==> src/rtl/spi_flash_reader.sv <==
// Read-only SPI NOR flash controller: fetches one 32-bit little-endian word per
// request using the 0x03 READ command (SPI mode 0).
module spi_flash_reader #(
  parameter int unsigned CLK_DIV      = 1,
  parameter logic [23:0] FLASH_OFFSET = 24'h200000
) (
  input  logic        clk,
  input  logic        reset,
  input  logic        req_valid,
  output logic        req_ready,
  input  logic [23:0] req_addr,
  output logic [31:0] rdata,
  output logic        rdata_valid,
  output logic        sck,
  output logic        sdo,
  input  logic        sdi,
  output logic        cs
);

  localparam int unsigned DW = (CLK_DIV > 1) ? $clog2(CLK_DIV) : 1;
  localparam int unsigned CW = $clog2(2 * CLK_DIV);
  localparam logic [DW-1:0] DIV_LAST = DW'(CLK_DIV - 1);
  // IDLE contributes one deselect cycle, so CSHIGH itself lasts 2*CLK_DIV-1 cycles.
  localparam logic [CW-1:0] CS_LAST  = CW'(2 * CLK_DIV - 2);

  typedef enum logic [1:0] {IDLE, SHIFT, CSHIGH} state_t;

  state_t        state, state_n;
  logic          cs_n, sck_n, rdata_valid_n;
  logic [31:0]   shift_out, shift_out_n;
  logic [31:0]   shift_in, shift_in_n;
  logic [31:0]   rdata_n;
  logic [DW-1:0] div_cnt, div_n;
  logic [5:0]    fall_cnt, fall_n;
  logic [CW-1:0] cs_cnt, cs_cnt_n;
  logic [23:0]   flash_addr;

  assign flash_addr = FLASH_OFFSET + (req_addr & ~24'h000003);
  assign req_ready  = (state == IDLE);
  // The out-shift register drains to zero, which also drives sdo low during the in-shift.
  assign sdo        = shift_out[31];

  always_ff @(posedge clk or negedge reset) begin
    if (!reset) begin
      state       <= IDLE;
      cs          <= 1'b1;
      sck         <= 1'b0;
      shift_out   <= '0;
      shift_in    <= '0;
      rdata       <= '0;
      rdata_valid <= 1'b0;
      div_cnt     <= '0;
      fall_cnt    <= '0;
      cs_cnt      <= '0;
    end else begin
      state       <= state_n;
      cs          <= cs_n;
      sck         <= sck_n;
      shift_out   <= shift_out_n;
      shift_in    <= shift_in_n;
      rdata       <= rdata_n;
      rdata_valid <= rdata_valid_n;
      div_cnt     <= div_n;
      fall_cnt    <= fall_n;
      cs_cnt      <= cs_cnt_n;
    end
  end

  always_comb begin
    state_n       = state;
    cs_n          = cs;
    sck_n         = sck;
    shift_out_n   = shift_out;
    shift_in_n    = shift_in;
    rdata_n       = rdata;
    rdata_valid_n = 1'b0;
    div_n         = div_cnt;
    fall_n        = fall_cnt;
    cs_cnt_n      = cs_cnt;
    unique case (state)
      IDLE: begin
        if (req_valid) begin
          state_n     = SHIFT;
          cs_n        = 1'b0;
          sck_n       = 1'b0;
          shift_out_n = {8'h03, flash_addr};
          div_n       = '0;
          fall_n      = '0;
        end
      end
      SHIFT: begin
        if (div_cnt == DIV_LAST) begin
          div_n = '0;
          sck_n = ~sck;
          if (!sck) begin
            shift_in_n = {shift_in[30:0], sdi};
          end else begin
            shift_out_n = {shift_out[30:0], 1'b0};
            fall_n      = fall_cnt + 6'd1;
            if (fall_cnt == 6'd63) begin
              cs_n          = 1'b1;
              state_n       = CSHIGH;
              cs_cnt_n      = '0;
              rdata_valid_n = 1'b1;
              // First received byte sits in the top of shift_in; it belongs in rdata[7:0].
              rdata_n = {shift_in[7:0], shift_in[15:8], shift_in[23:16], shift_in[31:24]};
            end
          end
        end else begin
          div_n = div_cnt + 1'b1;
        end
      end
      CSHIGH: begin
        if (cs_cnt == CS_LAST) state_n = IDLE;
        else                   cs_cnt_n = cs_cnt + 1'b1;
      end
      default: state_n = IDLE;
    endcase
  end

endmodule

==> config.mk <==
export PLATFORM = asap7
export DESIGN_NAME = spi_flash_reader
export DESIGN_NICKNAME = d
export VERILOG_FILES = /design/src/rtl/spi_flash_reader.sv
export SDC_FILE = /design/constraint.sdc
export NUM_CORES = 1
export LEC_CHECK = 0
export BUFFER_PORTS_ARGS = -buffer_cell BUFx3_ASAP7_75t_R
export CAP_MARGIN = 20
export CORE_MARGIN = 3
export CORE_UTILIZATION = 44
export CORNER = BC
export CTS_CLUSTER_SIZE = 10
export DETAILED_ROUTE_END_ITERATION = 10
export PLACE_DENSITY = 0.76
export SLEW_MARGIN = 20
export SYNTH_ARGS = -nofsm -noshare
export SYNTH_HDL_FRONTEND = slang
export SYNTH_SLANG_ARGS = --single-unit
==> constraint.sdc <==
# times in ps, capacitances in fF
create_clock -name clk -period 520 [get_ports clk]
set_clock_uncertainty 10 [all_clocks]
set_input_delay 26 -clock clk [delete_from_list [all_inputs] [get_ports clk]]
set_output_delay 26 -clock clk [all_outputs]
set_load 1 [all_outputs]
## After elaboration in Yosys (flattened, before gate mapping)

Cells that the tools add are included.
W data, S select, Z words.

- Word-level logic and storage cells: 67
- Output and inout port bits: 37
- Flip-flop bits (word level): 109
- Bits of input ports: 28

- Equal/unequal tests: 8
- Multiplexer cells: 32
- Reduce and logical (&&, ||, !) cells: 11
- Add/sub/neg operators: 4
- Bitwise gates (word level): 2

Operators by type and width:

| kind | number |
|---|---|
| $mux W32 | 3 |
| $pmux W32 S2 | 1 |
| $add A22 B24 Y24 const A | 1 |
| $mux W6 | 3 |
| $mux W1 | 14 |
| $pmux W6 S2 | 1 |
| $reduce_and A4 Y1 | 3 |
| $mux W2 | 5 |
| $ne A2 B2 Y1 const B | 5 |
| $reduce_and A5 Y1 | 2 |
| $pmux W1 S2 | 4 |
| $add A6 B1 Y6 const B | 1 |
| $eq A6 B6 Y1 const B | 1 |
| $pmux W2 S3 | 1 |
| $reduce_and A3 Y1 | 2 |
| $reduce_bool A2 Y1 | 2 |
| $add A1 B1 Y1 const B | 2 |
| $eq A2 B1 Y1 const B | 1 |
| $eq A2 B2 Y1 const B | 1 |
| $logic_not A2 Y1 | 1 |
| $not A1 Y1 | 2 |
| $reduce_and A2 Y1 | 1 |

## Logic depth before layout (Yosys ltp)

Gate-level depths: netlist of the first run.

- Depth in word-level cells: 5
- Mapped depth: 7
- Gate-level depth less buffers: 4

## Worst setup path before layout of the first run

OpenSTA, ideal clock, no wires.

- Path type: register to register
- Start: reg sck
- End: reg rdata[0]
- Library setup time: 14.6 ps
- Arrival time: 159.8 ps
- Path buffers: 2
- Clock period less this slack: 184.5 ps
- Stages on the path, launching flop included: 7
- Setup slack: 335.5 ps
- Required time: 495.4 ps
- Cells stage by stage: DFFASRHQNx1 NOR2x1 AND5x2 BUFx6f BUFx12f NAND2x1 OA21x2

- Cells in the longest elaborated chain, start to end: 1

Ends and longest elaborated chain:

| what | RTL line | source |
|---|---|---|
| from (decl) | 14 | `output logic sck,` |
| from (signal assigned) | 58 | `sck <= sck_n;` |
| $reduce_and A4 Y1 (no source line) | n/a |  |
| to (signal assigned) | 61 | `rdata <= rdata_n;` |
| to (decl) | 12 | `output logic [31:0] rdata,` |

Every way passes these cells.
A chain may end at the register's enable or synchronous reset.

## Final worst setup path of the first run

- Start: reg fall_cnt[2]
- End: reg rdata[22]

- Cells in the longest elaborated chain, start to end: 2

Ends and longest elaborated chain:

| what | RTL line | source |
|---|---|---|
| from (decl) | 34 | `logic [5:0] fall_cnt, fall_n;` |
| from (signal assigned) | 64 | `fall_cnt <= fall_n;` |
| $eq A6 B6 Y1 | 100 | `if (fall_cnt == 6'd63) begin` |
| $reduce_and A4 Y1 (no source line) | n/a |  |

Every way passes these cells.

==> results of run 1 <==
through the flow:
step	instance area (um^2)	util, %	cells	setup slack [ps]	hold WS [ps]
detailed placement	79.49	52.45	645	256.2	19.30
global route	84.33	55.64	703	233.2	-0.4274
global placement	78.85	52.03	643	258.1	27.59
finish	84.33	55.64	703	241.3	2.438
floorplan	73.32	-	515	335.5	-9.792
CTS	83.82	55.31	696	253.3	0.08005
cell type report:
class                           instances  area, um^2  area share, %
Clock inverter                          3      0.2479         0.2939
Inverter                               59       2.610          3.095
Sequential cell                       105       39.80          47.20
Timing Repair Buffer                  107       9.215          10.93
Tie cell                              105       4.593          5.446
Multi-Input combinational cell        221       23.71          28.11
Clock buffer                           13       1.531          1.815
Tap cell                               90       2.624          3.112
cell families (layout without fill, tap and decap cells):
kind of cell | count (synthesis) | after routing | synth area share, %
AOI/OAI and AO/OA | 107 | 107 | 18.53
xor gates and xnor gates | 3 | 3 | 0.6996
buffers and inverters | 84 | 182 | 7.590
DFF | 105 | 105 | 57.88
other | 1 | 105 | 0.06360
and+or+nand+nor | 111 | 111 | 15.24
worst register-to-register path: stages, from the launching register on:
cell and delay (ps):
DFFASRHQNx1 62, NOR3x2 22, AND5x2 103, OA21x2 70
routing by layer:
| layer | global-route usage [%] | vias to the layer above | wire length (um) |
|---|---|---|---|
| M7 | 0 | - | 0 |
| M6 | 0 | 0 | 0 |
| M5 | 0.7931 | 0 | 19 |
| M4 | 3.075 | 28 | 159 |
| M3 | 8.158 | 214 | 571 |
| M2 | 9.819 | 2402 | 469 |
| M1 | - | 1616 | - |
cells in the final DEF (no fill, tap or decap), drive strengths merged, types with 6 or more instances in the layout:
| master | instances |
|---|---|
| NOR2 | 7 |
| AOI21 | 31 |
| OAI22 | 7 |
| OA21 | 34 |
| NAND2 | 37 |
| AO21 | 7 |
| TIEHI | 105 |
| AND2 | 53 |
| DFFASRHQN | 105 |
| BUF | 120 |
| AND3 | 6 |
| AO221 | 18 |
| INV | 62 |
power breakdown:
part | internal (mW) | leakage (nW) | total [mW] | switching (mW)
Sequential | 0.365 | 11.8 | 0.444 | 0.0785
Clock | 0.0760 | 1.41 | 0.176 | 0.0999
Combinational | 0.119 | 28.9 | 0.261 | 0.142
cell usage after synthesis (3+ instances only):
master | instances | area share, %
XNOR2x2 | 3 | 0.70
NAND2x1 | 36 | 4.6
INVx1 | 57 | 3.6
BUFx2 | 13 | 1.4
OAI22x1 | 7 | 1.5
AND2x2 | 51 | 6.5
AO21x1 | 7 | 0.89
OAI21x1 | 3 | 0.51
AO221x1 | 18 | 3.8
OA21x2 | 34 | 5.0
OR3x1 | 3 | 0.38
BUFx6f | 7 | 1.5
BUFx3 | 3 | 0.38
AOI21x1 | 31 | 5.3
AND3x1 | 5 | 0.64
NOR2x1 | 6 | 0.76
DFFASRHQNx1 | 105 | 58
how the worst max path moves through the flow:
| stage | cells after the start | startpoint | slack, ps | to |
|---|---|---|---|---|
| after floorplan | 6 | sck | 336 | rdata[0] |
| after global placement | 3 | fall_cnt[2] | 258 | rdata[6] |
| after detailed placement | 3 | fall_cnt[2] | 256 | rdata[9] |
| after CTS | 3 | fall_cnt[2] | 253 | rdata[9] |
| after global routing | 3 | fall_cnt[2] | 233 | rdata[23] |
| final | 3 | fall_cnt[2] | 241 | rdata[22] |
registers in the layout (all words and copies together), names as in the netlist:
name / cells
sck: 1
shift_in: 32
rdata_valid: 1
fall_cnt: 6
state: 2
cs: 1
rdata: 32
shift_out: 30
==> summary.txt, run 1 <==
Status
  • Status: completed

STA
  • Count of pins over their slew limit: 0
  • Tmin final: 278.7 ps
  • Unrepaired setup endpoints after global routing: false
  • Period utilization: between 50% and 60%
  • Setup Viol. Count Final: 0
  • Final Hold Viols: 0
  • Fmax: between 3000 and 4000 MHz
  • Worst Tran Pin Value: 235.8 ps
  • Fin Setup TNS: 0 ps
  • Slew HR: 26.31%

Setup path
  • Worst EP arrival: 305 ps
  • Critical path's slowest cell: AND5x2
  • Crit Path Max Fanout: 66
  • Buf+Inv Stages, Crit Path: 0
  • Critical path's largest stage delay: 102 ps
  • CP startpoint kind: register
  • R2r setup slk: 241 ps
  • CP endpoint kind: register
  • Worst R2R Path Depth: 3
  • Worst endpoint required time: 546 ps
  • FF-to-FF End: rdata[22]
  • CP cell instances: NOR3x2 -> AND5x2 -> OA21x2
  • R2R Path Start: fall_cnt[2]
  • Setup Crit Path Kind: register to register
  • CP delay by family, top: simple AND/OR/NAND/NOR gates

Placed design
  • GPL Wtd Cong: 0.5202
  • IO buf count: 62
  • Post-DP HPWL: roughly 850 um

Run
  • Max cap viols: 0

Routing
  • Via density: approximately 6
  • DRT iter0 DRCs: 155
  • Total Wirelength: 1.219 mm
  • Post-DR wirelength/cell: 1.734 um
  • Detail Route Antenna Nets: 0
  • DRC Markers: 0
  • First drt pass iteration count: 5
  • Vias: ~4300

Die
  • # IOs: 65
  • Die footprint: 342.3 um^2
  • Die Span X: 18.50 um
  • Core Footprint: 151.6 um^2
  • Starting density of the core: 45.38%
  • Height of the die: 18.50 um
  • Row count: 45

Synth
  • Seq/Total Area, Yosys: 57.88%
  • Synthesized area per cell: 0.1673 um^2
  • Post-synth cell types: 35
  • Cell area after synthesis: 68.77 um^2
  • Gate Count Post-Synth: 411
  • Synthesized flop and latch total: 105
  • Post-synth top flop: DFFASRHQNx1
  • Fraction of registers with async set/reset: 100.0%
  • Warnings from Yosys: 1

Global route
  • GRT overflow: 0
  • GR Util All Layers: 4.453%
  • Largest net degree at the start of global routing: 67
  • Vias in the first global route: 4128
  • First-pass GRT wire length: 2.024 mm

Hold path
  • Hold Crit Depth: 4
  • Worst Hold End: shift_out[3]
  • Hold Startpoint: req_addr[3]
  • Worst min path class: primary input to register

Clock tree
  • CTS Buffer Depth: 2
  • H-tree lvl count: 3
  • Clock-pin slew on the worst setup and hold paths: 21 ps
  • Post-CTS sizing: 0
  • Clk Latency, worst-skew pair: 50 ps
  • Clock sink total: 105
  • Num CTS Buffers: 9
  • Hold Buf Count CTS: 35
  • CTS root buf: BUFx4
  • Post-CTS setup buffers: 0
  • TritonCTS clock tree: built

Power
  • Peak supply drop: approximately 3400 uV
  • PwrDens: 10450 nW/um^2
  • P_leak: ~42 nW
  • Pwr Total: 0.8810 mW

Final layout
  • Fraction of layout cells with a size suffix above 1: a little over a third
  • Fillers: 767
  • Area grow syn2layout: 22.62%
  • Ant diodes: 0
  • Layout Nets: roughly 640
No activity file was read; power rests on OpenSTA's default activity.
==> run 2: changes to the inputs <==
--- a/config.mk
+++ b/config.mk
@@ -5,6 +5,7 @@
 export SDC_FILE = /design/constraint.sdc
 export NUM_CORES = 1
 export LEC_CHECK = 0
+export ABC_AREA = 1
 export BUFFER_PORTS_ARGS = -buffer_cell BUFx3_ASAP7_75t_R
 export CAP_MARGIN = 20
 export CORE_MARGIN = 3
@@ -12,7 +13,7 @@
 export CORNER = BC
 export CTS_CLUSTER_SIZE = 10
 export DETAILED_ROUTE_END_ITERATION = 10
-export PLACE_DENSITY = 0.76
+export PLACE_DENSITY = 0.75
 export SLEW_MARGIN = 20
 export SYNTH_ARGS = -nofsm -noshare
 export SYNTH_HDL_FRONTEND = slang
==> constraint.sdc (replaced) <==
# times in ps, capacitances in fF
create_clock -name clk -period 290 [get_ports clk]
set_clock_uncertainty 10 [all_clocks]
set_input_delay 14.5 -clock clk [delete_from_list [all_inputs] [get_ports clk]]
set_output_delay 14.5 -clock clk [all_outputs]
set_load 1 [all_outputs]
==> run 2 against run 1 <==
  * Design area up 19%
  * Core utilization up 2.1 points
  * Fmax up 7.6%
  * Die area up 11%
  * Power up 100%
  * Register-to-register slack worse by 210 ps
  * Clock power up 70%
  * Flip-flop and latch count unchanged
  * First-iteration DRC count down 43%
  * Non-clock buffer count up 63
  * Worst setup slack worse by 210 ps
  * Combinational power rose to 2.9 times the previous value
  * Highest routed layer unchanged
==> summary.txt, run 2 <==
Status
  • Status: completed

STA
  • Unrepaired setup endpoints after global routing: false
  • Worst Tran Pin Value: 178.1 ps (-57.70 ps)
  • Fin Setup TNS: 0 ps (unchanged)
  • Count of pins over their slew limit: 0 (unchanged)
  • Fmax: 3861 MHz (+7.6%)
  • Final Hold Viols: 0 (unchanged)
  • Tmin final: 259.0 ps (-19.70 ps)
  • Setup Viol. Count Final: 0 (unchanged)
  • Slew HR: 44.34% (+18 points)
  • Period utilization: 89.32% (+36 points)

Synth
  • Top post-synthesis cells by area: DFFASRHQNx1, NAND2x2, NAND2x1, NAND3x1, INVx1
  • Simple-gate area share of the yosys netlist: 29.14% (+14 points)
  • Top-count cell post-synth: DFFASRHQNx1
  • Synthesized-area fraction occupied by adder cells: 0% (unchanged)
  • Compound-cell area share of the yosys netlist: 11.44% (-7.1 points)
  • Synthesized flop and latch total: 105 (unchanged)
  • Post-synth cell types: 23 (-34%)
  • XOR/XNOR share of the synthesized area: 0.6040% (-0.096 points)
  • Top cell type's share of synthesized area: 49.96% (-7.9 points)
  • Seq/Total Area, Yosys: 49.96% (-7.9 points)
  • Cell area after synthesis: 79.67 um^2 (+16%)
  • Post-synth top flop: DFFASRHQNx1
  • Warnings from Yosys: 1 (unchanged)
  • Fraction of registers with async set/reset: 100.0% (unchanged)
  • Synthesized area per cell: 0.1550 um^2 (-7.4%)
  • Top cells by count, synth: DFFASRHQNx1, INVx1, NAND2x1
  • Gate Count Post-Synth: 514 (+25%)
  • Largest family of logic cells by synthesized area: simple AND/OR/NAND/NOR gates
  • Largest area contributor in the synthesized netlist: DFFASRHQNx1

Clock tree
  • Post-CTS setup buffers: 0 (unchanged)
  • Clock-pin slew on the worst setup and hold paths: 22 ps (about the same)
  • CTS root buf: BUFx4
  • H-tree lvl count: 3 (unchanged)
  • Clk Latency, worst-skew pair: 50 ps (about the same)
  • Clock sink total: 105 (unchanged)
  • Num CTS Buffers: 9 (unchanged)
  • TritonCTS clock tree: built
  • CTS Buffer Depth: 2 (unchanged)

Setup path
  • Worst R2R Path Depth: 7 (+4)
  • Crit Path Max Fanout: 65 (-1.5%)
  • R2r setup slk: 31 ps (-210 ps)
  • Setup Crit Path Kind: register to register
  • Worst EP arrival: 286 ps (-19 ps)
  • FF-to-FF End: shift_out[22]
  • Worst endpoint required time: 317 ps (-230 ps)
  • CP endpoint kind: register
  • R2R Path Start: state[1]
  • CP startpoint kind: register

Final layout
  • Area grow syn2layout: 25.71%
  • Layout Nets: 803 (+26%)
  • Ant diodes: 0 (unchanged)
  • Biggest regs: rdata (32), shift_in (32), shift_out (30)
  • Fraction of layout cells with a size suffix above 1: 32.86% (-3.7 points)
  • Fillers: 837 (+9.1%)
  • Most frequent cells in the layout: DFFASRHQNx1, TIEHIx1, INVx1, BUFx2, BUFx3

Die
  • # IOs: 65 (unchanged)
  • Die footprint: 378.5 um^2 (+11%)
  • Die Span X: 19.46 um (+5.2%)
  • Core Footprint: 173.6 um^2 (+15%)
  • Starting density of the core: 45.90% (+0.52 points)
  • Height of the die: 19.46 um (+5.2%)
  • Row count: 48 (+6.7%)

Placed design
  • Post-DP HPWL: 1.006 mm (+18%)
  • GPL Wtd Cong: 0.5384 (+3.5%)
  • IO buf count: 62 (unchanged)

Routing
  • Post-DR wirelength/cell: 1.655 um (-4.6%)
  • Vias: 5013 (+18%)
  • Detail Route Antenna Nets: 0 (unchanged)
  • DRC Markers: 0 (unchanged)
  • Via density: 5.729 (-5.5%)
  • DRT iter0 DRCs: 89 (-43%)
  • First drt pass iteration count: 2 (-3)
  • Total Wirelength: 1.448 mm (+19%)

Power
  • P_leak: 50.65 nW (+20%)
  • Pwr Total: 1.794 mW (+100%)
  • Peak supply drop: 4671 uV (+37%)
  • PwrDens: 17910 nW/um^2 (+71%)

Global route
  • First-pass GRT wire length: 2.432 mm (+20%)
  • GR Util All Layers: 4.800% (+0.35 points)
  • GRT overflow: 0 (unchanged)
  • Vias in the first global route: 5030 (+22%)
  • Largest net degree at the start of global routing: 66 (-1.5%)

Hold path
  • Worst min path class: primary input to asynchronous set/reset pin

Run
  • Max cap viols: 0 (unchanged)
run 2: cell types whose count changed after synthesis, moves of 5 or more:
cell     before  now
AND2x2       51    2
OAI21x1       3    8
NOR2x1        6   39
AO221x1      18    0
OA21x2       34    3
AOI21x1      31    5
AOI22x1       2   22
INVx1        57  102
NAND3x1       1   32
BUFx6f        7    0
NAND2x2       1   58
AO21x1        7   35
NAND2x1      36   63
run 2: repair_timing:
item                      4_1_cts  5_1_grt
resized for setup               0        0
hold endpoints to repair       92        0
hold buffers                   95        0
run 2: through the flow:
step                hold WS, ps  cell area (um^2)  utilization [%]  cells  worst slack [ps]
CTS                       4.203             100.2            57.70    875             51.28
floorplan                -21.29             84.21                -    618             89.87
global route              4.555             100.2            57.70    875             23.32
detailed placement        11.45             91.39            52.65    765             60.73
global placement          11.55             91.39            52.65    765             64.75
finish                    4.090             100.2            57.70    875             30.97
run 2: how the worst max path moves through the flow:
stage / from / end / slack [ps] / cells past startpoint
after floorplan: fall_cnt[0] / rdata[0] / 90 / 7
after global placement: fall_cnt[0] / rdata[14] / 65 / 7
after detailed placement: fall_cnt[0] / rdata[15] / 61 / 7
after CTS: state[1] / shift_out[22] / 51 / 7
after global routing: state[1] / shift_out[22] / 23 / 7
final: state[1] / shift_out[22] / 31 / 7
run 2: layout make-up:
cell class / instances / area [um^2] / area share [%]
clock buffer: 12 / 1.341 / 1.339
clock inverter: 3 / 0.4957 / 0.4950
inverter: 103 / 4.534 / 4.528
multi-input combinational: 281 / 32.86 / 32.81
sequential: 105 / 39.80 / 39.74
tap: 96 / 2.799 / 2.795
tie: 105 / 4.593 / 4.586
timing repair buffer: 170 / 13.72 / 13.70
run 2: where the power goes:
group	leakage (nW)	total (mW)	internal [mW]	switching [mW]
logic	38.4	0.763	0.307	0.456
registers	11.0	0.731	0.625	0.107
clock network	1.26	0.300	0.118	0.182
total	50.6	1.79	1.05	0.744
run 2: kinds of logic (layout without fill, tap and decap cells):
group | count (synthesis) | after routing
AND/OR/NAND/NOR | 198 | 198
buffers and inverters | 127 | 288
flip-flops | 105 | 105
AO/OA/AOI/OAI | 80 | 80
XOR/XNOR | 3 | 3
other | 1 | 105
run 2: critical path: stages (launching register included):
cell and delay, ps:
DFFASRHQNx1 49, INVx1 13, NOR2x2 23, NAND2x2 10, BUFx3 44, AO21x1 36, NAND2x1 10, BUFx2 13
run 2: per-layer routing:
layer | track usage, % | vias up | wire [um]
M7 | 0 | - | 0
M6 | 0 | 0 | 0
M5 | 0.8524 | 0 | 22
M4 | 2.367 | 34 | 155
M3 | 10.18 | 215 | 757
M2 | 9.812 | 2789 | 512
M1 | - | 1975 | -
==> run 3: changes to the inputs <==
--- a/config.mk
+++ b/config.mk
@@ -14,6 +14,7 @@
 export CTS_CLUSTER_SIZE = 10
 export DETAILED_ROUTE_END_ITERATION = 10
 export PLACE_DENSITY = 0.75
+export RECOVER_POWER = 50
 export SLEW_MARGIN = 20
 export SYNTH_ARGS = -nofsm -noshare
 export SYNTH_HDL_FRONTEND = slang
==> run 3 against run 2 <==
  * Combinational power about the same
  * Hold slack improved by 5.0 ps
  * Design area decreased by 0.32%
  * Critical endpoint unchanged
==> summary.txt, run 3 (synthesized netlist as in run 2, its figures left out) <==
Power
  • Sw Share: 41.50% (about the same)
  • Sw power: 0.7445 mW (about the same)
  • Comb pwr share: 42.5% (about the same)
  • Internal cell power: 1.049 mW (about the same)
  • Share of power burned in registers: 40.8% (about the same)
  • PwrDens: 17970 nW/um^2 (+0.31%)
  • Peak supply drop: 4665 uV (-0.13%)
  • Clk pwr share: 16.7% (about the same)
  • P_leak: 49.94 nW (-1.4%)

Setup path
  • Setup Crit Path Kind: register to register
  • Stages on worst setup path: 7 (unchanged)
  • CP endpoint kind: register
  • FF-to-FF End: shift_out[22]
  • CP startpoint kind: register
  • Worst R2R Path Depth: 7 (unchanged)
  • Buf+Inv Stages, Crit Path: 3 (unchanged)
  • CP delay by family, top: buffers and inverters
  • R2R Path Start: state[1]
  • CP cell instances: INVx1 -> NOR2x2 -> NAND2x2 -> BUFx3 -> AO21x1 -> NAND2x1 -> BUFx2
  • R2r setup slk: 28 ps (-3 ps)
  • Worst endpoint required time: 317 ps (about the same)
  • Critical path's largest stage delay: 49 ps (about the same)
  • Crit Path Max Fanout: 65 (unchanged)
  • Worst EP arrival: 289 ps (+3 ps)
  • Critical path's slowest cell: DFFASRHQNx1

STA
  • Final Hold Viols: 0 (unchanged)
  • Fin Setup TNS: 0 ps (unchanged)
  • Slew HR: 40.16% (-4.2 points)
  • Tmin final: 262.5 ps (+3.462 ps)
  • Period utilization: 90.51% (+1.2 points)
  • Unrepaired setup endpoints after global routing: false
  • Worst Tran Pin Value: 191.5 ps (+13.38 ps)
  • Count of pins over their slew limit: 0 (unchanged)
  • Setup Viol. Count Final: 0 (unchanged)
  • Fmax: 3810 MHz (-1.3%)

Placed design
  • GPL Wtd Cong: 0.5384 (unchanged)
  • IO buf count: 62 (unchanged)
  • Post-DP HPWL: 1.006 mm (unchanged)

Global route
  • GRT overflow: 0 (unchanged)
  • First-pass GRT wire length: 2.432 mm (unchanged)
  • Largest net degree at the start of global routing: 66 (unchanged)
  • GR Util All Layers: 4.800% (unchanged)
  • Vias in the first global route: 5030 (unchanged)

Routing
  • First drt pass iteration count: 3 (+1)
  • Top Metal Used: M5
  • DR WL M4: 152 um (-1.9%)
  • DRT iter0 DRCs: 82 (-7.9%)
  • Detail Route Antenna Nets: 0 (unchanged)
  • Via density: 5.736 (+0.12%)
  • M3 WL: 755 um (-0.26%)
  • Total Wirelength: 1.449 mm (about the same)
  • Vias: 5019 (+0.12%)
  • Post-DR wirelength/cell: 1.656 um (about the same)
  • DRC Markers: 0 (unchanged)
  • Wl on M2: 517 um (+0.98%)

Clock tree
  • Num CTS Buffers: 9 (unchanged)
  • Clock sink total: 105 (unchanged)
  • CTS root buf: BUFx4
  • H-tree lvl count: 3 (unchanged)
  • TritonCTS clock tree: built
  • Clock-pin slew on the worst setup and hold paths: 22 ps (about the same)
  • Clk Latency, worst-skew pair: 50 ps (about the same)
  • Post-CTS setup buffers: 0 (unchanged)
  • CTS Buffer Depth: 2 (unchanged)
  • Post-CTS sizing: 0 (unchanged)

Final layout
  • Most frequent cells in the layout: BUFx2, DFFASRHQNx1, TIEHIx1, INVx1, NAND2x1
  • Layout Nets: 803 (unchanged)
  • Fraction of layout cells with a size suffix above 1: 32.86% (unchanged)
  • Biggest regs: rdata (32), shift_in (32), shift_out (30)
  • Most common cell after layout, fill and taps aside: BUFx2
  • Ant diodes: 0 (unchanged)
  • Area grow syn2layout: 25.31%
  • Final Util: 57.52% (-0.18 points)

Hold path
  • Hold Crit Depth: 7
  • Hold Startpoint: req_addr[21]
  • Worst min path class: primary input to register
  • Worst Hold End: shift_out[21]

Die
  • Row count: 48 (unchanged)
  • Die Span X: 19.46 um (unchanged)
  • Starting density of the core: 45.90% (unchanged)
  • # IOs: 65 (unchanged)
  • Height of the die: 19.46 um (unchanged)
  • Core Footprint: 173.6 um^2 (unchanged)
  • Die footprint: 378.5 um^2 (unchanged)

Status
  • Status: completed

Run
  • Max cap viols: 0 (unchanged)
[run 3: changes by cell type in the layout (fill, tap and decap cells not counted)]
| cell | before | now |
|---|---|---|
| BUFx2 | 96 | 118 |
| BUFx3 | 71 | 49 |
[run 3: area by class of cell]
| class | count | area (um^2) |
|---|---|---|
| Tie cell | 105 | 4.593 |
| Timing Repair Buffer | 170 | 13.40 |
| Multi-Input combinational cell | 281 | 32.86 |
| Sequential cell | 105 | 39.80 |
| Clock inverter | 3 | 0.4957 |
| Inverter | 103 | 4.534 |
| Clock buffer | 12 | 1.341 |
| Fill cell | 849 | 73.73 |
| Tap cell | 96 | 2.799 |
[run 3: through the flow]
| stage | worst slack [ps] | instances | instance area [um^2] | hold WS, ps | total power [mW] |
|---|---|---|---|---|---|
| floorplan | 89.87 | 618 | 84.21 | -21.29 | 1.322 |
| CTS | 51.28 | 875 | 100.2 | 4.203 | 1.794 |
| finish | 27.51 | 875 | 99.83 | 9.119 | 1.794 |
| global route | 23.32 | 875 | 99.83 | 8.061 | 1.862 |
| global placement | 64.75 | 765 | 91.39 | 11.55 | 1.382 |
| detailed placement | 60.73 | 765 | 91.39 | 11.45 | 1.396 |
[run 3: worst max path at each step]
stage	to	from	slack, ps
4_1_cts	shift_out[22]	state[1]	51
5_1_grt	shift_out[22]	state[1]	23
3_5_place_dp	rdata[15]	fall_cnt[0]	61
3_3_place_gp	rdata[14]	fall_cnt[0]	65
2_1_floorplan	rdata[0]	fall_cnt[0]	90
6_report	shift_out[22]	state[1]	28
[run 3: power groups by stage]
stage / logic [mW] / clock network, mW / registers, mW
after CTS: 0.756 / 0.306 / 0.732
after global routing: 0.803 / 0.319 / 0.741
final: 0.762 / 0.300 / 0.731
after floorplan: 0.589 / 0 / 0.733
after global placement: 0.639 / 0 / 0.743
after detailed placement: 0.650 / 0 / 0.746
[run 3: repair_timing]
item                       4_1_cts  5_1_grt
hold endpoints to repair        92        0
hold buffers                    95        0
setup endpoints to repair        0        0
[run 3: per-layer routing]
metal	vias up	global-route usage [%]
M7	-	0
M6	0	0
M5	0	0.8524
M4	32	2.367
M3	213	10.18
M2	2799	9.812
M1	1975	-
[run 3: worst reg2reg max path, stage delays in order (launching register included)]
cell,delay [ps]
DFFASRHQNx1,49
INVx1,14
NOR2x2,23
NAND2x2,11
BUFx3,38
AO21x1,81
NAND2x1,10
BUFx2,13
